The PDK used here is ASAP7 with modified .lib files: the timing, capacitance and power values were changed, while the .lef, .gds and wire RC files are unchanged. All results below are for the modified .lib, and differ from what the original PDK gives.

<file path="src/rtl/mem_pkg.sv">
// Shared encodings for the memory access sequencer: access sizes, FSM states, error causes.
package mem_pkg;

  typedef enum logic [1:0] {
    SIZE_BYTE = 2'b00,
    SIZE_HALF = 2'b01,
    SIZE_WORD = 2'b10,
    SIZE_RSVD = 2'b11
  } size_e;

  typedef enum logic [1:0] {
    ST_IDLE   = 2'b00,
    ST_ACCESS = 2'b01,
    ST_RESP   = 2'b10
  } state_e;

  typedef enum logic [2:0] {
    ERR_NONE     = 3'd0,
    ERR_MISALIGN = 3'd1,
    ERR_SIZE     = 3'd2,
    ERR_BUS      = 3'd3,
    ERR_TIMEOUT  = 3'd4
  } err_e;

  // Classifies a request before any bus cycle is issued.
  function automatic err_e check_req(input logic [1:0] size, input logic [1:0] off);
    err_e res;
    res = ERR_NONE;
    case (size)
      SIZE_BYTE: res = ERR_NONE;
      SIZE_HALF: res = off[0] ? ERR_MISALIGN : ERR_NONE;
      SIZE_WORD: res = (off != 2'b00) ? ERR_MISALIGN : ERR_NONE;
      default:   res = ERR_SIZE;
    endcase
    return res;
  endfunction

endpackage

</file>
<file path="src/rtl/mem_lane_align.sv">
// Little-endian lane steering: store strobes/replicated data and load extraction/extension.
// Purely combinational.
module mem_lane_align
  import mem_pkg::*;
(
  input  logic [1:0]  size_i,
  input  logic [1:0]  offset_i,
  input  logic        signed_i,
  input  logic [31:0] wdata_i,
  input  logic [31:0] rdata_i,
  output logic [3:0]  wstrb_o,
  output logic [31:0] wdata_o,
  output logic [31:0] rdata_o
);

  logic [7:0]  byte_sel;
  logic [15:0] half_sel;

  always_comb begin
    wstrb_o = 4'b0000;
    wdata_o = 32'h0;
    case (size_i)
      SIZE_BYTE: begin
        wstrb_o = 4'b0001 << offset_i;
        wdata_o = {4{wdata_i[7:0]}};
      end
      SIZE_HALF: begin
        wstrb_o = 4'b0011 << offset_i;
        wdata_o = {2{wdata_i[15:0]}};
      end
      SIZE_WORD: begin
        wstrb_o = 4'b1111;
        wdata_o = wdata_i;
      end
      default: begin
        wstrb_o = 4'b0000;
        wdata_o = 32'h0;
      end
    endcase
  end

  always_comb begin
    byte_sel = 8'h0;
    case (offset_i)
      2'd0:    byte_sel = rdata_i[7:0];
      2'd1:    byte_sel = rdata_i[15:8];
      2'd2:    byte_sel = rdata_i[23:16];
      default: byte_sel = rdata_i[31:24];
    endcase
    half_sel = offset_i[1] ? rdata_i[31:16] : rdata_i[15:0];
  end

  always_comb begin
    rdata_o = 32'h0;
    case (size_i)
      SIZE_BYTE: rdata_o = {{24{signed_i & byte_sel[7]}}, byte_sel};
      SIZE_HALF: rdata_o = {{16{signed_i & half_sel[15]}}, half_sel};
      SIZE_WORD: rdata_o = rdata_i;
      default:   rdata_o = 32'h0;
    endcase
  end

endmodule

</file>
<file path="src/rtl/mem_interface.sv">
// Single-beat memory access sequencer: accepts one request, runs a valid/ready bus cycle with
// a bounded wait, and returns extended read data or an error as a one-cycle response pulse.
module mem_interface
  import mem_pkg::*;
#(
  parameter int unsigned TIMEOUT_CYCLES = 16
) (
  input  logic        clk,
  input  logic        reset,
  input  logic [31:0] mem_address,
  input  logic        req_valid,
  output logic        req_ready,
  input  logic        req_write,
  input  logic [1:0]  req_size,
  input  logic        req_signed,
  input  logic [31:0] write_data,
  output logic        resp_valid,
  output logic        resp_err,
  output logic [31:0] resp_rdata,
  output logic        bus_valid,
  input  logic        bus_ready,
  output logic        bus_write,
  output logic [31:0] bus_addr,
  output logic [3:0]  bus_wstrb,
  output logic [31:0] bus_wdata,
  input  logic [31:0] bus_rdata,
  input  logic        bus_err
);

  localparam int CNT_W = (TIMEOUT_CYCLES < 1) ? 1 : $clog2(TIMEOUT_CYCLES + 1);
  localparam int unsigned LIMIT = (TIMEOUT_CYCLES == 0) ? 0 : TIMEOUT_CYCLES - 1;
  localparam logic TIMEOUT_EN = (TIMEOUT_CYCLES != 0);

  state_e      state_q;
  logic [31:0] addr_q;
  logic [1:0]  size_q;
  logic        signed_q;
  logic        write_q;
  logic [31:0] wdata_q;
  logic [CNT_W-1:0] cnt_q;
  logic        bus_valid_q;
  logic        resp_valid_q;
  err_e        cause_q;
  logic [31:0] rdata_q;

  logic [3:0]  lane_wstrb;
  logic [31:0] lane_wdata;
  logic [31:0] lane_rdata;
  err_e        req_cause;

  mem_lane_align u_align (
    .size_i   (size_q),
    .offset_i (addr_q[1:0]),
    .signed_i (signed_q),
    .wdata_i  (wdata_q),
    .rdata_i  (bus_rdata),
    .wstrb_o  (lane_wstrb),
    .wdata_o  (lane_wdata),
    .rdata_o  (lane_rdata)
  );

  assign req_cause = check_req(req_size, mem_address[1:0]);

  always_ff @(posedge clk) begin
    if (reset) begin
      state_q      <= ST_IDLE;
      addr_q       <= 32'h0;
      size_q       <= 2'b00;
      signed_q     <= 1'b0;
      write_q      <= 1'b0;
      wdata_q      <= 32'h0;
      cnt_q        <= '0;
      bus_valid_q  <= 1'b0;
      resp_valid_q <= 1'b0;
      cause_q      <= ERR_NONE;
      rdata_q      <= 32'h0;
    end else begin
      case (state_q)
        ST_IDLE: begin
          resp_valid_q <= 1'b0;
          if (req_valid) begin
            addr_q   <= mem_address;
            size_q   <= req_size;
            signed_q <= req_signed;
            write_q  <= req_write;
            wdata_q  <= write_data;
            cnt_q    <= '0;
            if (req_cause != ERR_NONE) begin
              state_q      <= ST_RESP;
              resp_valid_q <= 1'b1;
              cause_q      <= req_cause;
              rdata_q      <= 32'h0;
            end else begin
              state_q     <= ST_ACCESS;
              bus_valid_q <= 1'b1;
            end
          end
        end
        ST_ACCESS: begin
          // A completion in the same cycle the limit is hit takes priority over the timeout.
          if (bus_ready) begin
            state_q      <= ST_RESP;
            bus_valid_q  <= 1'b0;
            resp_valid_q <= 1'b1;
            cause_q      <= bus_err ? ERR_BUS : ERR_NONE;
            rdata_q      <= (bus_err || write_q) ? 32'h0 : lane_rdata;
          end else if (TIMEOUT_EN && (cnt_q == LIMIT[CNT_W-1:0])) begin
            state_q      <= ST_RESP;
            bus_valid_q  <= 1'b0;
            resp_valid_q <= 1'b1;
            cause_q      <= ERR_TIMEOUT;
            rdata_q      <= 32'h0;
          end else begin
            cnt_q <= cnt_q + CNT_W'(1);
          end
        end
        ST_RESP: begin
          state_q      <= ST_IDLE;
          resp_valid_q <= 1'b0;
          cause_q      <= ERR_NONE;
          rdata_q      <= 32'h0;
        end
        default: begin
          state_q      <= ST_IDLE;
          bus_valid_q  <= 1'b0;
          resp_valid_q <= 1'b0;
          cause_q      <= ERR_NONE;
          rdata_q      <= 32'h0;
        end
      endcase
    end
  end

  assign req_ready  = (state_q == ST_IDLE);
  assign resp_valid = resp_valid_q;
  assign resp_err   = resp_valid_q && (cause_q != ERR_NONE);
  assign resp_rdata = rdata_q;

  // Bus fields are driven only while a cycle is outstanding so the bus idles at zero.
  assign bus_valid = bus_valid_q;
  assign bus_write = bus_valid_q & write_q;
  assign bus_addr  = bus_valid_q ? {addr_q[31:2], 2'b00} : 32'h0;
  assign bus_wstrb = (bus_valid_q && write_q) ? lane_wstrb : 4'b0000;
  assign bus_wdata = (bus_valid_q && write_q) ? lane_wdata : 32'h0;

endmodule
</file>
<file path="config.mk">
export PLATFORM = asap7
export DESIGN_NAME = mem_interface
export DESIGN_NICKNAME = d
export VERILOG_FILES = /design/src/rtl/mem_pkg.sv /design/src/rtl/mem_lane_align.sv /design/src/rtl/mem_interface.sv
export SDC_FILE = /design/constraint.sdc
export NUM_CORES = 1
export LEC_CHECK = 0
export BUFFER_PORTS_ARGS = -buffer_cell BUFx2_ASAP7_75t_R
export CAP_MARGIN = 30
export CORE_MARGIN = 1
export CORE_UTILIZATION = 53
export CORNER = WC
export DETAILED_ROUTE_END_ITERATION = 16
export HOLD_SLACK_MARGIN = 10.0
export PLACE_DENSITY = 0.91
export SLEW_MARGIN = 20
export SYNTH_ARGS = -nofsm -noshare
export SYNTH_HDL_FRONTEND = slang
export SYNTH_SLANG_ARGS = --single-unit
export TNS_END_PERCENT = 1
export WC_NLDM_LIB_FILES = /design/modified/asap7sc7p5t_AO_RVT_SS_nldm_211120.lib /design/modified/asap7sc7p5t_INVBUF_RVT_SS_nldm_220122.lib /design/modified/asap7sc7p5t_OA_RVT_SS_nldm_211120.lib /design/modified/asap7sc7p5t_SIMPLE_RVT_SS_nldm_211120.lib /design/modified/asap7sc7p5t_SEQ_RVT_SS_nldm_220123.lib
</file>
<file path="constraint.sdc">
# times in ps, capacitances in fF
create_clock -name clk -period 500 [get_ports clk]
set_input_delay 75 -clock clk [delete_from_list [all_inputs] [get_ports clk]]
set_output_delay 75 -clock clk [all_outputs]
set_load 0.5 [all_outputs]
</file>
<file path="asap7_excerpts/config.mk">
# From asap7/config.mk (excerpt)
# A value set with ?= is a default, which the design's own settings replace.
export DONT_USE_CELLS          = *x1p*_ASAP7* *xp*_ASAP7*
export DONT_USE_CELLS          += SDF* ICG*
export IO_PLACER_H             ?= M4
export IO_PLACER_V             ?= M5
export PLACE_DENSITY ?= 0.60
export MIN_ROUTING_LAYER       ?= M2
export MIN_CLK_ROUTING_LAYER   ?= M4
export MAX_ROUTING_LAYER       ?= M7
</file>
<file path="asap7_excerpts/tech.lef">
# From asap7/lef/asap7_tech_1x_201209.lef (excerpt)
LAYER M2
  TYPE ROUTING ;
  DIRECTION HORIZONTAL ;
  WIDTH 0.018 ;
  PITCH 0.045 0.036 ;
END M2
LAYER M3
  TYPE ROUTING ;
  DIRECTION VERTICAL ;
  PITCH 0.036 ;
  WIDTH 0.018 ;
END M3
LAYER M4
  TYPE ROUTING ;
  DIRECTION HORIZONTAL ;
  PITCH 0.048 ;
  WIDTH 0.024 ;
END M4
LAYER M5
  TYPE ROUTING ;
  DIRECTION VERTICAL ;
  PITCH 0.048 ;
  WIDTH 0.024 ;
END M5
LAYER M6
  TYPE ROUTING ;
  DIRECTION HORIZONTAL ;
  PITCH 0.064 ;
  WIDTH 0.032 ;
END M6
LAYER M7
  TYPE ROUTING ;
  DIRECTION VERTICAL ;
  PITCH 0.064 ;
  WIDTH 0.032 ;
  TYPE ROUTING ;
  DIRECTION VERTICAL ;
END M7
# From asap7/lef/asap7sc7p5t_28_R_1x_220121a.lef (excerpt)
SITE asap7sc7p5t
  CLASS CORE ;
  SIZE 0.054 BY 0.270 ;
END asap7sc7p5t
</file>
<file path="asap7_excerpts/setRC.tcl">
# From asap7/setRC.tcl (excerpt)
# Resistance in kohm and capacitance in fF, per um of wire. Final timing uses extracted values instead.
set_layer_rc -layer M2 -resistance 4.62311E-02 -capacitance 1.84542E-01
set_layer_rc -layer M3 -resistance 3.63251E-02 -capacitance 1.53955E-01
set_layer_rc -layer M4 -resistance 2.03083E-02 -capacitance 1.89434E-01
set_layer_rc -layer M5 -resistance 1.93005E-02 -capacitance 1.71593E-01
set_layer_rc -layer M6 -resistance 1.18619E-02 -capacitance 1.76146E-01
set_layer_rc -layer M7 -resistance 1.25311E-02 -capacitance 1.47030E-01
set_wire_rc -signal -resistance 3.23151E-02 -capacitance 1.73323E-01
set_wire_rc -clock -resistance 5.13971E-02 -capacitance 1.44549E-01
</file>
<file path="asap7_excerpts/modified/cells.lib">
/* modified .lib (not the original values) */
/* An excerpt, not the whole library; the values are the modified ones that the flow read. It holds,
   for a selection of cell families, the type with the most total area after synthesis of the first
   run. It also covers part of the worst setup path after synthesis of the first run. Delay tables
   are given for some arcs of that path, cut to the rows and columns near its slews and loads. Where
   several tables fit an arc's edges, the slowest sets its delay; tables that set no delay on this
   path are left out. The other tables are samples, cut to their first index points. All files have
   the units and conditions of the first. Other cells, attributes and tables are omitted. */
/* /design/modified/asap7sc7p5t_AO_RVT_SS_nldm_211120.lib (modified) */
library (asap7sc7p5t_AO_RVT_SS_nldm_211120) {
  delay_model : table_lookup;
  capacitive_load_unit (1,ff);
  leakage_power_unit : "1pW";
  time_unit : "1ps";
  voltage_unit : "1V";
  nom_voltage : 0.63;
  lu_table_template (delay_template_7x7_x1) {
    variable_1 : input_net_transition;
    variable_2 : total_output_net_capacitance;
  }
  cell (AO21x1_ASAP7_75t_R) {
    area : 0.08748;
    leakage_power () {
      value : 2361.44;
    }
    pin (Y) {
      direction : output;
      function : "(A1 * A2) + (B)";
      timing () {
        related_pin : "A1";
        timing_sense : positive_unate;
        timing_type : combinational;
        cell_rise (delay_template_7x7_x1) {
          index_1 ("5, 10, 20");
          index_2 ("0.72, 1.44");
          values ( \
            "29.9271, 36.2954", \
            "31.4586, 37.8306", \
            "34.4206, 40.7511" \
          );
        }
      }
    }
    pin (A1) {
      direction : input;
      capacitance : 0.483636;
      rise_capacitance : 0.483636;
      fall_capacitance : 0.476636;
    }
    pin (A2) {
      direction : input;
      capacitance : 0.496557;
      rise_capacitance : 0.496333;
      fall_capacitance : 0.496557;
    }
    pin (B) {
      direction : input;
      capacitance : 0.497393;
      rise_capacitance : 0.493821;
      fall_capacitance : 0.497393;
    }
  }
}
/* /design/modified/asap7sc7p5t_INVBUF_RVT_SS_nldm_220122.lib (modified) */
library (asap7sc7p5t_INVBUF_RVT_SS_nldm_211120) {
  lu_table_template (delay_template_7x7_x1) {
    variable_1 : input_net_transition;
    variable_2 : total_output_net_capacitance;
  }
  cell (BUFx12f_ASAP7_75t_R) {
    area : 0.26244;
    pin (Y) {
      direction : output;
      function : "A";
      timing () {
        related_pin : "A";
        timing_sense : positive_unate;
        timing_type : combinational;
        cell_fall (delay_template_7x7_x1) {
          index_1 ("10, 20, 40");
          index_2 ("5.76, 11.52, 23.04");
          values ( \
            "20.3989, 23.1752, 27.869", \
            "23.2474, 26.0321, 30.675", \
            "28.7242, 31.5727, 36.2451" \
          );
        }
      }
    }
    pin (A) {
      direction : input;
      capacitance : 1.95821;
      rise_capacitance : 1.95821;
      fall_capacitance : 1.95734;
    }
  }
  cell (BUFx2_ASAP7_75t_R) {
    area : 0.0729;
    leakage_power () {
      value : 2149.93;
    }
    pin (Y) {
      direction : output;
      function : "A";
    }
    pin (A) {
      direction : input;
      capacitance : 0.45585;
      rise_capacitance : 0.45585;
      fall_capacitance : 0.455738;
    }
  }
  cell (BUFx6f_ASAP7_75t_R) {
    area : 0.1458;
    pin (Y) {
      direction : output;
      function : "A";
      timing () {
        related_pin : "A";
        timing_sense : positive_unate;
        timing_type : combinational;
        cell_fall (delay_template_7x7_x1) {
          index_1 ("20, 40");
          index_2 ("5.76, 11.52");
          values ( \
            "25.754, 30.2705", \
            "31.277, 35.7698" \
          );
        }
      }
    }
    pin (A) {
      direction : input;
      capacitance : 1.00732;
      rise_capacitance : 1.00732;
      fall_capacitance : 1.00622;
    }
  }
  cell (INVx1_ASAP7_75t_R) {
    area : 0.04374;
    leakage_power () {
      value : 1025.38;
    }
    pin (Y) {
      direction : output;
      function : "!A";
      timing () {
        related_pin : "A";
        timing_sense : negative_unate;
        timing_type : combinational;
        cell_fall (delay_template_7x7_x1) {
          index_1 ("10, 20, 40");
          index_2 ("1.44, 2.88");
          values ( \
            "12.397, 18.8705", \
            "15.8821, 22.318", \
            "21.6508, 29.3703" \
          );
        }
      }
    }
    pin (A) {
      direction : input;
      capacitance : 0.625067;
      rise_capacitance : 0.625067;
      fall_capacitance : 0.624361;
    }
  }
}
/* /design/modified/asap7sc7p5t_OA_RVT_SS_nldm_211120.lib (modified) */
library (asap7sc7p5t_OA_RVT_SS_nldm_211120) {
  lu_table_template (delay_template_7x7_x1) {
    variable_1 : input_net_transition;
    variable_2 : total_output_net_capacitance;
  }
  power_lut_template (power_template_7x7_x1) {
    variable_1 : input_transition_time;
    variable_2 : total_output_net_capacitance;
  }
  cell (OA211x2_ASAP7_75t_R) {
    area : 0.11664;
    leakage_power () {
      value : 2716.11;
    }
    pin (Y) {
      direction : output;
      function : "(A1 * B * C) + (A2 * B * C)";
      internal_power () {
        related_pin : "C";
        when : "(!A1 * A2 * B)";
        rise_power (power_template_7x7_x1) {
          index_1 ("5, 10");
          index_2 ("1.44, 2.88");
          values ( \
            "0.122573, 0.125786", \
            "0.121997, 0.125219" \
          );
        }
      }
    }
    pin (A1) {
      direction : input;
      capacitance : 0.488719;
      rise_capacitance : 0.486058;
      fall_capacitance : 0.488719;
    }
    pin (A2) {
      direction : input;
      capacitance : 0.519915;
      rise_capacitance : 0.519915;
      fall_capacitance : 0.519429;
    }
    pin (B) {
      direction : input;
      capacitance : 0.394137;
      rise_capacitance : 0.394137;
      fall_capacitance : 0.38873;
    }
    pin (C) {
      direction : input;
      capacitance : 0.405168;
      rise_capacitance : 0.405168;
      fall_capacitance : 0.397731;
    }
  }
  cell (OAI22x1_ASAP7_75t_R) {
    area : 0.1458;
    pin (Y) {
      direction : output;
      function : "(!A1 * !A2) + (!B1 * !B2)";
      timing () {
        related_pin : "A2";
        timing_sense : negative_unate;
        timing_type : combinational;
        when : "(!A1 * B1 * !B2)";
        cell_rise (delay_template_7x7_x1) {
          index_1 ("10, 20");
          index_2 ("0.72, 1.44");
          values ( \
            "20.1808, 26.1269", \
            "23.6848, 29.5145" \
          );
        }
      }
    }
    pin (A1) {
      direction : input;
      capacitance : 1.06528;
      rise_capacitance : 1.05678;
      fall_capacitance : 1.06528;
    }
    pin (A2) {
      direction : input;
      capacitance : 1.21477;
      rise_capacitance : 1.21477;
      fall_capacitance : 1.2126;
    }
    pin (B1) {
      direction : input;
      capacitance : 0.972188;
      rise_capacitance : 0.972188;
      fall_capacitance : 0.969479;
    }
    pin (B2) {
      direction : input;
      capacitance : 1.12155;
      rise_capacitance : 1.12155;
      fall_capacitance : 1.10962;
    }
  }
}
/* /design/modified/asap7sc7p5t_SIMPLE_RVT_SS_nldm_211120.lib (modified) */
library (asap7sc7p5t_SIMPLE_RVT_SS_nldm_211120) {
  lu_table_template (delay_template_7x7_x1) {
    variable_1 : input_net_transition;
    variable_2 : total_output_net_capacitance;
  }
  power_lut_template (power_template_7x7_x1) {
    variable_1 : input_transition_time;
    variable_2 : total_output_net_capacitance;
  }
  cell (AND2x2_ASAP7_75t_R) {
    area : 0.08748;
    leakage_power () {
      value : 3455.44;
    }
    pin (Y) {
      direction : output;
      function : "(A * B)";
      timing () {
        related_pin : "A";
        timing_sense : positive_unate;
        timing_type : combinational;
        cell_rise (delay_template_7x7_x1) {
          index_1 ("5, 10, 20");
          index_2 ("1.44, 2.88, 5.76");
          values ( \
            "22.9486, 27.55, 35.6546", \
            "24.105, 28.7042, 36.8144", \
            "26.2295, 30.8143, 38.922" \
          );
        }
      }
    }
    pin (A) {
      direction : input;
      capacitance : 0.393796;
      rise_capacitance : 0.393796;
      fall_capacitance : 0.384696;
    }
    pin (B) {
      direction : input;
      capacitance : 0.431541;
      rise_capacitance : 0.431101;
      fall_capacitance : 0.431541;
    }
  }
  cell (NAND2x1_ASAP7_75t_R) {
    area : 0.08748;
    leakage_power () {
      value : 1754.23;
    }
    pin (Y) {
      direction : output;
      function : "(!A) + (!B)";
      timing () {
        related_pin : "A";
        timing_sense : negative_unate;
        timing_type : combinational;
        cell_rise (delay_template_7x7_x1) {
          index_1 ("5, 10, 20");
          index_2 ("0.72, 1.44, 2.88");
          values ( \
            "15.5491, 20.4795, 30.1325", \
            "17.257, 22.2298, 31.9229", \
            "20.9319, 25.8744, 35.5679" \
          );
        }
      }
      internal_power () {
        related_pin : "B";
        rise_power (power_template_7x7_x1) {
          index_1 ("5, 10, 20");
          index_2 ("0.72, 1.44, 2.88");
          values ( \
            "0.229154, 0.236322, 0.241536", \
            "0.219743, 0.228718, 0.234934", \
            "0.212435, 0.217276, 0.226338" \
          );
        }
      }
    }
    pin (A) {
      direction : input;
      capacitance : 0.786164;
      rise_capacitance : 0.786164;
      fall_capacitance : 0.758557;
    }
    pin (B) {
      direction : input;
      capacitance : 0.785777;
      rise_capacitance : 0.785699;
      fall_capacitance : 0.785777;
    }
  }
  cell (NOR2x1_ASAP7_75t_R) {
    area : 0.08748;
    leakage_power () {
      value : 1663.61;
    }
    pin (Y) {
      direction : output;
      function : "(!A * !B)";
      timing () {
        related_pin : "A";
        timing_sense : negative_unate;
        timing_type : combinational;
        cell_rise (delay_template_7x7_x1) {
          index_1 ("5, 10");
          index_2 ("0.72, 1.44");
          values ( \
            "15.6181, 20.8262", \
            "17.446, 22.6928" \
          );
        }
      }
    }
    pin (A) {
      direction : input;
      capacitance : 0.799174;
      rise_capacitance : 0.776128;
      fall_capacitance : 0.799174;
    }
    pin (B) {
      direction : input;
      capacitance : 0.812306;
      rise_capacitance : 0.812306;
      fall_capacitance : 0.810841;
    }
  }
  cell (OR3x1_ASAP7_75t_R) {
    area : 0.08748;
    leakage_power () {
      value : 1610.33;
    }
    pin (Y) {
      direction : output;
      function : "(A) + (B) + (C)";
      timing () {
        related_pin : "B";
        timing_sense : positive_unate;
        timing_type : combinational;
        cell_fall (delay_template_7x7_x1) {
          index_1 ("5, 10, 20");
          index_2 ("2.88, 5.76");
          values ( \
            "56.3807, 71.7154", \
            "57.4749, 72.8234", \
            "59.5661, 74.9192" \
          );
        }
      }
    }
    pin (A) {
      direction : input;
      capacitance : 0.631556;
      rise_capacitance : 0.631556;
      fall_capacitance : 0.630705;
    }
    pin (B) {
      direction : input;
      capacitance : 0.587538;
      rise_capacitance : 0.579955;
      fall_capacitance : 0.587538;
    }
    pin (C) {
      direction : input;
      capacitance : 0.588138;
      rise_capacitance : 0.577863;
      fall_capacitance : 0.588138;
    }
  }
  cell (TIELOx1_ASAP7_75t_R) {
    area : 0.04374;
    leakage_power () {
      value : 3.41426;
    }
    pin (L) {
      direction : output;
      function : "0";
    }
  }
  cell (XOR2x2_ASAP7_75t_R) {
    area : 0.16038;
    leakage_power () {
      value : 5101.87;
    }
    pin (Y) {
      direction : output;
      function : "(A * !B) + (!A * B)";
      timing () {
        related_pin : "A";
        timing_sense : positive_unate;
        timing_type : combinational;
        when : "!B";
        cell_rise (delay_template_7x7_x1) {
          index_1 ("5, 10");
          index_2 ("1.44, 2.88");
          values ( \
            "34.9883, 41.4554", \
            "36.5311, 42.9843" \
          );
        }
      }
    }
    pin (A) {
      direction : input;
      capacitance : 0.923508;
      rise_capacitance : 0.854023;
      fall_capacitance : 0.923508;
    }
    pin (B) {
      direction : input;
      capacitance : 0.98226;
      rise_capacitance : 0.98226;
      fall_capacitance : 0.973536;
    }
  }
}
/* /design/modified/asap7sc7p5t_SEQ_RVT_SS_nldm_220123.lib (modified) */
library (asap7sc7p5t_SEQ_RVT_SS_nldm_220123) {
  lu_table_template (delay_template_7x7) {
    variable_1 : input_net_transition;
    variable_2 : total_output_net_capacitance;
  }
  power_lut_template (passive_power_template_7x1) {
    variable_1 : input_transition_time;
  }
  cell (DFFHQNx1_ASAP7_75t_R) {
    area : 0.2916;
    leakage_power () {
      value : 6642.79;
    }
    pin (QN) {
      direction : output;
      function : "IQN";
      timing () {
        related_pin : "CLK";
        timing_sense : non_unate;
        timing_type : rising_edge;
        cell_rise (delay_template_7x7) {
          index_1 ("5, 10");
          index_2 ("0.72, 1.44");
          values ( \
            "73.0271, 81.1268", \
            "74.9425, 83.0367" \
          );
        }
      }
    }
    pin (CLK) {
      direction : input;
      capacitance : 0.384109;
      rise_capacitance : 0.384048;
      fall_capacitance : 0.384109;
      internal_power () {
        when : "(!D * !QN)";
        fall_power (passive_power_template_7x1) {
          index_1 ("5, 10");
          values ( \
            "0.591206, 0.588451" \
          );
        }
      }
    }
    pin (D) {
      direction : input;
      capacitance : 0.451264;
      rise_capacitance : 0.451264;
      fall_capacitance : 0.446045;
    }
    ff (IQN,IQNN) {
      clocked_on : "CLK";
      next_state : "!D";
    }
  }
}
</file>
# results with the modified .lib
The excerpt's cells in the synthesized netlist of the first run
cells by type
  cell type                      count  area (µm²)
  DFFHQNx1                       112    32.659
  OA211x2                        98     11.431
  NAND2x1                        82     7.173
  NOR2x1                         55     4.811
  BUFx2                          54     3.937
  OAI22x1                        24     3.499
  AND2x2                         38     3.324
  INVx1                          73     3.193
  AO21x1                         35     3.062
  OR3x1                          8      0.700
  BUFx12f                        2      0.525
  BUFx6f                         2      0.292
  XOR2x2                         1      0.160
  TIELOx1                        1      0.044
  types not in the excerpt (21)  94     11.664
  all cells                      679    86.474

Slew, load and delay along the worst setup path after synthesis of the first run
OpenSTA, ideal clock, no wires.

launch
  kind = reg-to-reg
  clock arrival at the launching flip-flop = 0.0 ps

arcs
  cell type  arc        edge in and out  input transition (ps)  output load (fF)  arc delay (ps)  arrival at the output (ps)
  DFFHQNx1   CLK to QN  rise to rise     0.0                    1.01              74.3            74.3
  BUFx6f     A to Y     rise to rise     34.4                   4.18              26.0            100.4
  INVx1      A to Y     rise to fall     13.5                   1.48              13.8            114.2
  OR3x1      B to Y     fall to fall     16.7                   3.43              61.8            175.9
  OA211x2    A1 to Y    fall to fall     44.5                   1.01              67.3            243.2
  BUFx6f     A to Y     fall to fall     26.7                   6.39              28.1            271.3
  OR2x2      B to Y     fall to fall     14.6                   1.96              38.8            310.1
  BUFx12f    A to Y     fall to fall     20.0                   9.23              24.9            335.0
  BUFx12f    A to Y     fall to fall     12.7                   12.13             24.2            359.2
  OAI22x1    A2 to Y    fall to rise     14.8                   0.45              19.7            378.9

end of the path
  arrival = 378.9 ps
  data required time = 468.5 ps
  path slack = 89.6 ps

# results with the modified .lib
==> reports/qor.csv, run 1 <==
metric;value;unit
cts_sinks;112;
track_usage;0.1111;
timing.final.setup_violations;0;
max-clock-path-buffers;2;
placeableCoreArea;161.7;sq um
grt_first_pass_wirelength;3.101;mm
timing.final.crit_share;0.9667;
critical_path_arrival;408;ps
grt_overflow;0;
detailedPlacementHpwl;1.515;mm
slew_viol_final;0;
start_kind;flip-flop;
finalCriticalPeriod;483.4;ps
synth_flop_cell;DFFHQNx1_ASAP7_75t_R;
final_wirelength;2.022;mm
finClkSkew;4.862;ps
drt_first_iter_violations;291;
final_antenna_net_count;0;
routed-wl-m3;926;um
max-vdd-ir-drop;0.002059;V
syn_avg_cell_area;0.1274;sq um
power.leakage;1.944;uW
postLayoutSetupSlackWorst;16.65;ps
numCtsBuffers;9;
route.detailed.wl_per_inst;2.104;um
fp-row-count;47;
final.setup.tns;0;ps
synth_seq_cells;112;
netlist-cell-type-count;35;
dieHeight;14.77;um
fillerInstances;822;
finalNetCount;967;
syn_area;86.47;sq um
synthArstFlopShare;0;
worst-setup-path-type;flip-flop to primary output;
path_delay_family;compound AO/OA/AOI/OAI gates;
number_of_hold_repair_buffers_added_at_the_cts_stage;0;
grt_max_degree;139;
detailroute.via_count;6978;
numPortBuffers;207;
worst_slew_margin_rel;0.3791;
synth-warning-count;1;
drc_violations_left;0;
initial_core_util;0.5347;
cts_tree;done;
place_worst_setup_slack;31.00;ps
area_growth_syn_to_layout;20.38;%
dieWidth;14.77;um
fmax;2.069;GHz
synth-seq-area-share;0.3777;
power_per_cell_area;5790;nW/um^2
timing.critical_path.required;425;ps
worst-path-stages;6;
r2r_cells;7;
clock_tree.htree_level_count;3;
place_inst;941;
drtPass1Iterations;4;
finish.cell_count_without_fillers;961;
timing.final.hold_violations;0;
whs_path_cells;2;
finalWeightedCongestion;0.5828;
max_slew.worst_pin.slew;198.7;ps
worstSkewPairLatency;74;ps
end_kind;primary output;
boundaryPins;210;
final_layout_size_suffix_gt1_frac;0.4913;
worst_hold_slack;20.92;ps
status;finished clean;
critical_path.slowest_cell;DFFHQNx2_ASAP7_75t_R;
drt-m2-wl;677;um
die_area;218.2;sq um
critical-path-max-stage-delay;101;ps
timing.critical_path.fanout_max;18;
cts_root_buffer;BUFx4_ASAP7_75t_R;
n_antenna_cell;0;
detail_route.vias_per_cell;7.261;
clk_pin_slew_worst_paths;35;ps
m4_length;312;um
hold_class;primary input to flip-flop;
critical_path.cell_chain;BUFx3, NAND2x1, OA211x2, AO21x1, AND2x2, BUFx2;
netlist_instances;679;
grt_setup_unrepaired;false;
first_global_vias;6589;
utilization;0.6437;
timing.max_cap.violations;0;
path_buf_inv;2;
logic make-up after synthesis:
family                    after synthesis  share of synthesized area
AOI/OAI and AO/OA                     225                     0.3121
other                                   1                  0.0005058
DFF                                   112                     0.3777
buffers and inverters                 133                    0.09358
and+or+nand+nor                       207                     0.2143
xor gates and xnor gates                1                   0.001855
path summary, 6_finish.rpt:
| kind | start | end | slack [ps] |
|---|---|---|---|
| min reg2reg | resp_rdata[16] | resp_rdata[16] | 87 |
| min | reset | cnt_q[0] | 21 |
| max reg2reg | addr_q[1] | resp_rdata[25] | 26 |
| max | size_q[0] | bus_wdata[14] | 17 |
synthesized netlist by cell type, types with 12 or more instances:
| cell | number | area (sq um) |
|---|---|---|
| AND2x2_ASAP7_75t_R | 38 | 3.324 |
| AO21x1_ASAP7_75t_R | 35 | 3.062 |
| AO22x1_ASAP7_75t_R | 12 | 1.575 |
| BUFx2_ASAP7_75t_R | 54 | 3.937 |
| DFFHQNx1_ASAP7_75t_R | 112 | 32.66 |
| INVx1_ASAP7_75t_R | 73 | 3.193 |
| NAND2x1_ASAP7_75t_R | 82 | 7.173 |
| NOR2x1_ASAP7_75t_R | 55 | 4.811 |
| OA211x2_ASAP7_75t_R | 98 | 11.43 |
| OA21x2_ASAP7_75t_R | 20 | 2.041 |
| OAI22x1_ASAP7_75t_R | 24 | 3.499 |
cell usage in the layout (no fill, tap or decap), types with 3 or more instances in the layout:
cell                  netlist  layout
AO221x1_ASAP7_75t_R        10      10
OR4x1_ASAP7_75t_R           3       3
OR3x1_ASAP7_75t_R           8       8
AND3x1_ASAP7_75t_R         10      10
AO22x1_ASAP7_75t_R         12      12
INVx1_ASAP7_75t_R          73      72
AND2x2_ASAP7_75t_R         38      38
AO22x2_ASAP7_75t_R         10      10
OA211x2_ASAP7_75t_R        98      98
BUFx3_ASAP7_75t_R           1      17
NOR2x1_ASAP7_75t_R         55      55
OA21x2_ASAP7_75t_R         20      20
OAI22x1_ASAP7_75t_R        24      24
DFFHQNx1_ASAP7_75t_R      112     110
AO21x1_ASAP7_75t_R         35      35
OAI21x1_ASAP7_75t_R         3       3
AOI21x1_ASAP7_75t_R         4       4
INVx2_ASAP7_75t_R           1       3
AND4x1_ASAP7_75t_R          3       3
BUFx4_ASAP7_75t_R           0      10
NAND2x1_ASAP7_75t_R        82      82
AOI211x1_ASAP7_75t_R        3       3
BUFx2_ASAP7_75t_R          54     209
per-stage QoR:
| stage | area [sq um] | total power, uW |
|---|---|---|
| 3_5_place_dp | 101.3 | 486.4 |
| 4_1_cts | 103.2 | 598.1 |
| 5_1_grt | 104.1 | 615.9 |
| 3_3_place_gp | 101.3 | 484.7 |
| 2_1_floorplan | 86.52 | 456.3 |
| 6_report | 104.1 | 602.8 |
routing by layer:
metal,share of wire,vias to the layer above,GRT usage
M4,0.15,122,0.05888
M7,0,-,0
M2,0.33,3619,0.2357
M3,0.46,528,0.2133
M6,0,0,0
M1,-,2709,-
M5,0.052,0,0.03805
worst register-to-register path: stages (launching register included):
cell                  delay (ps)
DFFHQNx1_ASAP7_75t_R          82
BUFx5_ASAP7_75t_R             45
INVx1_ASAP7_75t_R             17
BUFx3_ASAP7_75t_R             42
AO211x2_ASAP7_75t_R           75
NAND3x1_ASAP7_75t_R           55
OA211x2_ASAP7_75t_R          104
OAI22x1_ASAP7_75t_R           30
timing repair:
action	4_1_cts	5_1_grt
setup buffers	2	0
endpoints found under the setup margin	16	2
gates resized for setup	0	3
power breakdown:
group          internal (uW)  switching (uW)
Combinational           89.1            71.3
Clock                   58.5            62.1
Sequential               306            14.3
registers in the layout (all words and copies together), names as in the netlist, 2 cells and up:
name,flops
wdata_q,32
resp_rdata,32
addr_q,32
size_q,2
cnt_q,5
state_q,2
cause_q,3
final cells by class:
cell class	count	area, sq um	area share
clock buffer	13	1.414	0.01359
timing repair buffer	230	17.96	0.1725
tie	2	0.08748	0.0008403
inverter	74	3.266	0.03137
tap	94	2.741	0.02633
multi-input combinational	433	45.68	0.4388
clock inverter	3	0.2624	0.002521
sequential	112	32.69	0.3140
(Power assumes the default switching activity.)
==> run 2: changes to the inputs <==
CORE_UTILIZATION = 54   (was 53)
CTS_BUF_LIST = BUFx4_ASAP7_75t_R BUFx8_ASAP7_75t_R   (was unset)
CTS_CLUSTER_SIZE = 8   (was unset)
GPL_TIMING_DRIVEN = 0   (was unset)
PLACE_DENSITY = 0.93   (was 0.91)
# results with the modified .lib
==> run 2 against run 1 <==
  * Die area decreased by 1.6%
  * Sequential power barely moved
  * Combinational power grew 7%
  * Via count rose by 4.4%
  * Cell count is 4.5% higher
  * Worst hold slack improved by 7.9 ps
  * Register-to-register slack better by 18 ps
  * Clock-buffer cell count is 4 lower
  * Core utilization increased by 4.6 points
  * Wire length up 5.7%
  * Global-route usage grew 0.93 points
  * Power rose by 1.5%
  * Critical path type unchanged
  * Critical endpoint is now bus_wdata[8]
  * Largest cell class unchanged
  * Largest power group unchanged
  * Highest routed layer unchanged
==> reports/qor.csv, run 2 (same netlist as run 1, synthesis figures left out) <==
metric;value;unit
detailroute.via_count;7285;
dieWidth;14.65;um
critical-path-max-stage-delay;96;ps
path_buf_inv;4;
worstSkewPairLatency;79;ps
die_area;214.7;sq um
clk_pin_slew_worst_paths;40;ps
final_antenna_net_count;0;
path_delay_family;compound AO/OA/AOI/OAI gates;
finClkSkew;6.469;ps
end_kind;primary output;
worstSetupStartpoint;size_q[0];
regToRegStartpoint;addr_q[1];
dieHeight;14.65;um
final_common_cell;BUFx2_ASAP7_75t_R;
final_layout_size_suffix_gt1_frac;0.5164;
crit-reg2reg-capture;resp_rdata[29];
timing.critical_path.fanout_max;8;
cts_tree;done;
worst_slew_margin_rel;0.5588;
timing.final.setup_violations;0;
timing.critical_path.required;425;ps
max-clock-path-buffers;2;
cts_root_buffer;BUFx4_ASAP7_75t_R;
detail_route.vias_per_cell;7.256;
grt_overflow;0;
drtPass1Iterations;4;
grt_max_degree;23;
drt-m2-wl;700;um
finalWeightedCongestion;0.5956;
cts_sinks;112;
hold_class;primary input to flip-flop;
slew_viol_final;0;
critical_path.cell_chain;BUFx6f, BUFx3, BUFx3, NAND2x1, OA211x2, AO21x1, AND2x2, BUFx2;
overall_power_after_layout;612.0;uW
place_inst;979;
timing.final.hold_violations;0;
drc_violations_left;0;
power.leakage;2.010;uW
place_worst_setup_slack;39.13;ps
worst-r2r-setup-slack;44;ps
worst_hold_slack;28.80;ps
max-vdd-ir-drop;0.002046;V
critical_path.most_common_cell;BUFx3_ASAP7_75t_R;
postLayoutSetupSlackWorst;9.978;ps
m4_length;343;um
numCtsBuffers;9;
finish.cell_count_without_fillers;1004;
track_usage;0.1205;
crit_end;bus_wdata[8];
numPortBuffers;207;
max_slew.worst_pin.slew;141.2;ps
worst-setup-path-type;flip-flop to primary output;
detailedPlacementHpwl;1.701;mm
power_per_cell_area;5680;nW/um^2
status;finished clean;
drt_first_iter_violations;248;
finalNetCount;1012;
fmax;2.041;GHz
start_kind;flip-flop;
timing.max_cap.violations;0;
placeableCoreArea;156.3;sq um
routed-wl-m3;981;um
clock_tree.htree_level_count;3;
initial_core_util;0.5534;
critical_path_arrival;415;ps
final.setup.tns;0;ps
timing.final.crit_share;0.9800;
n_antenna_cell;0;
area_growth_syn_to_layout;24.60;%
fillerInstances;805;
fp-row-count;46;
finalCriticalPeriod;490.0;ps
critical_path.slowest_cell;DFFHQNx1_ASAP7_75t_R;
r2r_cells;7;
final_wirelength;2.137;mm
route.detailed.wl_per_inst;2.128;um
first_global_vias;6818;
worst-path-stages;8;
layout.cells.most_common_list;BUFx2_ASAP7_75t_R (253), DFFHQNx1_ASAP7_75t_R (112), OA211x2_ASAP7_75t_R (98);
grt_first_pass_wirelength;3.279;mm
boundaryPins;210;
-- run 2: changes by cell type in the layout (fill, tap and decap cells not counted), moves of 2 or more --
cell,change
DFFHQNx1_ASAP7_75t_R,+2
BUFx6f_ASAP7_75t_R,+4
BUFx24_ASAP7_75t_R,-2
BUFx8_ASAP7_75t_R,-2
BUFx3_ASAP7_75t_R,-6
BUFx2_ASAP7_75t_R,+44
BUFx12f_ASAP7_75t_R,+2
DFFHQNx2_ASAP7_75t_R,-2
BUFx4f_ASAP7_75t_R,+3
-- run 2: worst min path at each step --
stage / from / endpoint / cells after the start
floorplan: reset / cnt_q[0] / 1
global placement: resp_rdata[25] / resp_rdata[25] / 1
detailed placement: resp_rdata[20] / resp_rdata[20] / 1
CTS: reset / cnt_q[0] / 3
global route: reset / cnt_q[0] / 3
finish: reset / cnt_q[0] / 3
-- run 2: worst min-delay path, stage by stage --
cell	delay (ps)
BUFx2_ASAP7_75t_R	16
BUFx2_ASAP7_75t_R	25
AOI211x1_ASAP7_75t_R	18
-- run 2: final cells by class --
type / count / area [sq um] / area share
flip-flops and latches: 112 / 32.66 / 0.3031
plain buffers: 58 / 5.205 / 0.04831
clock inverters: 7 / 1.181 / 0.01096
inverters: 74 / 3.266 / 0.03031
multi-input cells: 433 / 45.80 / 0.4250
well taps: 92 / 2.683 / 0.02490
repair buffers: 217 / 15.95 / 0.1480
clock buffers: 9 / 0.9185 / 0.008525
tie cells: 2 / 0.08748 / 0.0008119
-- run 2: through the flow --
step / utilization / instance area (sq um)
after floorplan: - / 86.52
after global placement: 0.6674 / 104.3
after detailed placement: 0.6674 / 104.3
after CTS: 0.6842 / 106.9
after global routing: 0.6895 / 107.7
final: 0.6895 / 107.7
-- run 2: repair_timing --
| action | CTS | global route |
|---|---|---|
| setup buffers | 2 | 7 |
| hold buffers | 1 | 0 |
| pin swaps | 0 | 3 |
| hold endpoints to repair | 1 | 0 |
| endpoints found under the setup margin | 20 | 14 |
| gates resized for setup | 12 | 10 |
-- run 2: per-layer routing --
layer	share of wire	track usage	up-vias
M7	0	0	-
M6	0	0	0
M5	0.052	0.03995	0
M4	0.16	0.06421	113
M3	0.46	0.2360	593
M2	0.33	0.2504	3780
M1	-	-	2799
-- run 2: power breakdown --
group          internal, uW  switching (uW)
sequential              305            14.1
combinational          97.1            75.5
clock                  44.4            74.3
total                   446             164
==> run 3: changes to the inputs <==
REMOVE_ABC_BUFFERS = 1   (was unset)
# results with the modified .lib
==> run 3 against run 2 <==
  * Clock power decreased by 6%
  * Worst hold slack got worse by 8.2 ps
  * Core utilization about the same
  * Critical path type unchanged
==> reports/qor.csv, run 3 (same netlist as run 1, synthesis figures left out) <==
metric;value;unit
crit-reg2reg-capture;resp_rdata[5];
final_common_cell;BUFx2_ASAP7_75t_R;
power.clock.fraction;0.184;
route.detailed.wl_per_inst;2.075;um
clock_tree.htree_level_count;3;
r2r_cells;5;
placeableCoreArea;156.3;sq um
critical_path_arrival;413;ps
number_of_hold_repair_buffers_added_at_the_cts_stage;0;
timing.critical_path.required;425;ps
timing.critical_path.fanout_max;11;
grt_max_degree;41;
hold_class;primary input to flip-flop;
worstSetupStartpoint;size_q[1];
drt_first_iter_violations;180;
critical-path-max-stage-delay;123;ps
postLayoutCellArea;107.7;sq um
crit_end;bus_wdata[15];
drc_violations_left;0;
worst_slew_margin_rel;0.5371;
detailroute.via_count;7180;
timing.max_cap.violations;0;
place_inst;956;
internal-power;447.7;uW
clk_pin_slew_worst_paths;39;ps
finClkSkew;6.071;ps
dieHeight;14.65;um
grt_first_pass_wirelength;3.147;mm
grt_overflow;0;
timing.final.setup_violations;0;
share_comb_of_total_power;0.286;
dpl-instance-area;104.5;sq um
cts_tree;done;
finalCriticalPeriod;488.4;ps
worst-r2r-setup-slack;19;ps
numCtsBuffers;9;
critical_path.slowest_cell;DFFHQNx2_ASAP7_75t_R;
finalNetCount;990;
switchingPower;156.9;uW
seqPwrFrac;0.530;
finalWeightedCongestion;0.6108;
numPortBuffers;207;
detailedPlacementHpwl;1.566;mm
final_wirelength;2.038;mm
max_slew.worst_pin.slew;148.1;ps
area_growth_syn_to_layout;24.51;%
critical_path.cell_chain;BUFx3, OA211x2, AO21x1, AND2x2, BUFx2;
regToRegStartpoint;state_q[1];
final_antenna_net_count;0;
worstSkewPairLatency;76;ps
status;finished clean;
final_layout_size_suffix_gt1_frac;0.5135;
slew_viol_final;0;
n_antenna_cell;0;
cts_root_buffer;BUFx4_ASAP7_75t_R;
fmax;2.048;GHz
start_kind;flip-flop;
fp-row-count;46;
fillerInstances;762;
power.share.switching;0.2586;
drtPass1Iterations;4;
track_usage;0.1139;
timing.final.crit_share;0.9768;
ff_latch_area;32.75;sq um
dieWidth;14.65;um
multi_input_area;45.94;sq um
max-vdd-ir-drop;0.002301;V
end_kind;primary output;
boundaryPins;210;
finish.cell_count_without_fillers;982;
layout.cells.most_common_list;BUFx2_ASAP7_75t_R (207), DFFHQNx1_ASAP7_75t_R (106), OA211x2_ASAP7_75t_R (98);
timing.final.hold_violations;0;
max-clock-path-buffers;2;
detail_route.vias_per_cell;7.312;
initial_core_util;0.5534;
first_global_vias;6557;
grt_setup_unrepaired;false;
power_per_cell_area;5635;nW/um^2
power.leakage;2.038;uW
cts_sinks;112;
die_area;214.7;sq um
worst-setup-path-type;flip-flop to primary output;
==> run 3: changes by cell type in the layout (fill, tap and decap cells not counted), moves of 3 or more <==
cell | before | now
BUFx2_ASAP7_75t_R | 253 | 207
DFFHQNx1_ASAP7_75t_R | 112 | 106
BUFx4f_ASAP7_75t_R | 3 | 14
INVx4_ASAP7_75t_R | 0 | 3
BUFx6f_ASAP7_75t_R | 6 | 18
DFFHQNx2_ASAP7_75t_R | 0 | 6
INVx1_ASAP7_75t_R | 72 | 69
==> run 3: cell type report <==
cell class / instances / share of cell area
multi-input cells: 433 / 0.4267
repair buffers: 253 / 0.1954
well taps: 92 / 0.02492
clock buffers: 9 / 0.008531
clock inverters: 7 / 0.007989
flip-flops and latches: 112 / 0.3041
inverters: 74 / 0.03155
tie cells: 2 / 0.0008125
==> run 3: metrics by stage <==
stage	total power, uW	setup slack [ps]	TNS (ps)	util	hold WS [ps]
floorplan	465.0	-667.1	-48355	-	68.62
global placement	508.9	-848.4	-72136	0.6364	85.84
detailed placement	498.2	-154.9	-5550	0.6684	85.99
CTS	604.3	1.936	0	0.6859	18.12
global route	621.0	0.2929	0	0.6890	16.26
finish	606.7	11.60	0	0.6890	20.56
==> run 3: worst min path at each step <==
stage | start | endpoint | slack (ps) | cells past startpoint
detailed placement | resp_rdata[24] | resp_rdata[24] | 86 | 1
global placement | resp_rdata[21] | resp_rdata[21] | 86 | 1
global route | reset | cnt_q[0] | 16 | 2
finish | reset | cnt_q[0] | 21 | 2
CTS | reset | cnt_q[0] | 18 | 2
floorplan | reset | cnt_q[0] | 69 | 1
==> run 3: timing repair <==
action / in CTS / in global routing
setup endpoints to repair: 66 / 33
setup buffers: 7 / 3
resized for setup: 10 / 6
pin swaps: 0 / 1
==> run 3: metal layers <==
metal	vias to the layer above	track usage	wire (um)
M7	-	0	0
M6	0	0	0
M5	0	0.03976	95
M4	100	0.07500	372
M3	608	0.2068	883
M2	3717	0.2415	687
M1	2755	-	-
==> run 3: worst max-delay path, delay by kind of cell, from the launching register on <==
kind / cells / cell delay, ps
DFF: 1 / 123
AOI/OAI and AO/OA: 2 / 120
and+or+nand+nor: 1 / 25
buffers and inverters: 2 / 67
==> run 3: power by group through the flow <==
stage                     Sequential [uW]  Combinational (uW)  Clock [uW]
after global routing                  323                 180         118
after global placement                338                 171           0
after detailed placement              336                 162           0
final                                 322                 173         112
after floorplan                       335                 130           0
after CTS                             322                 170         112
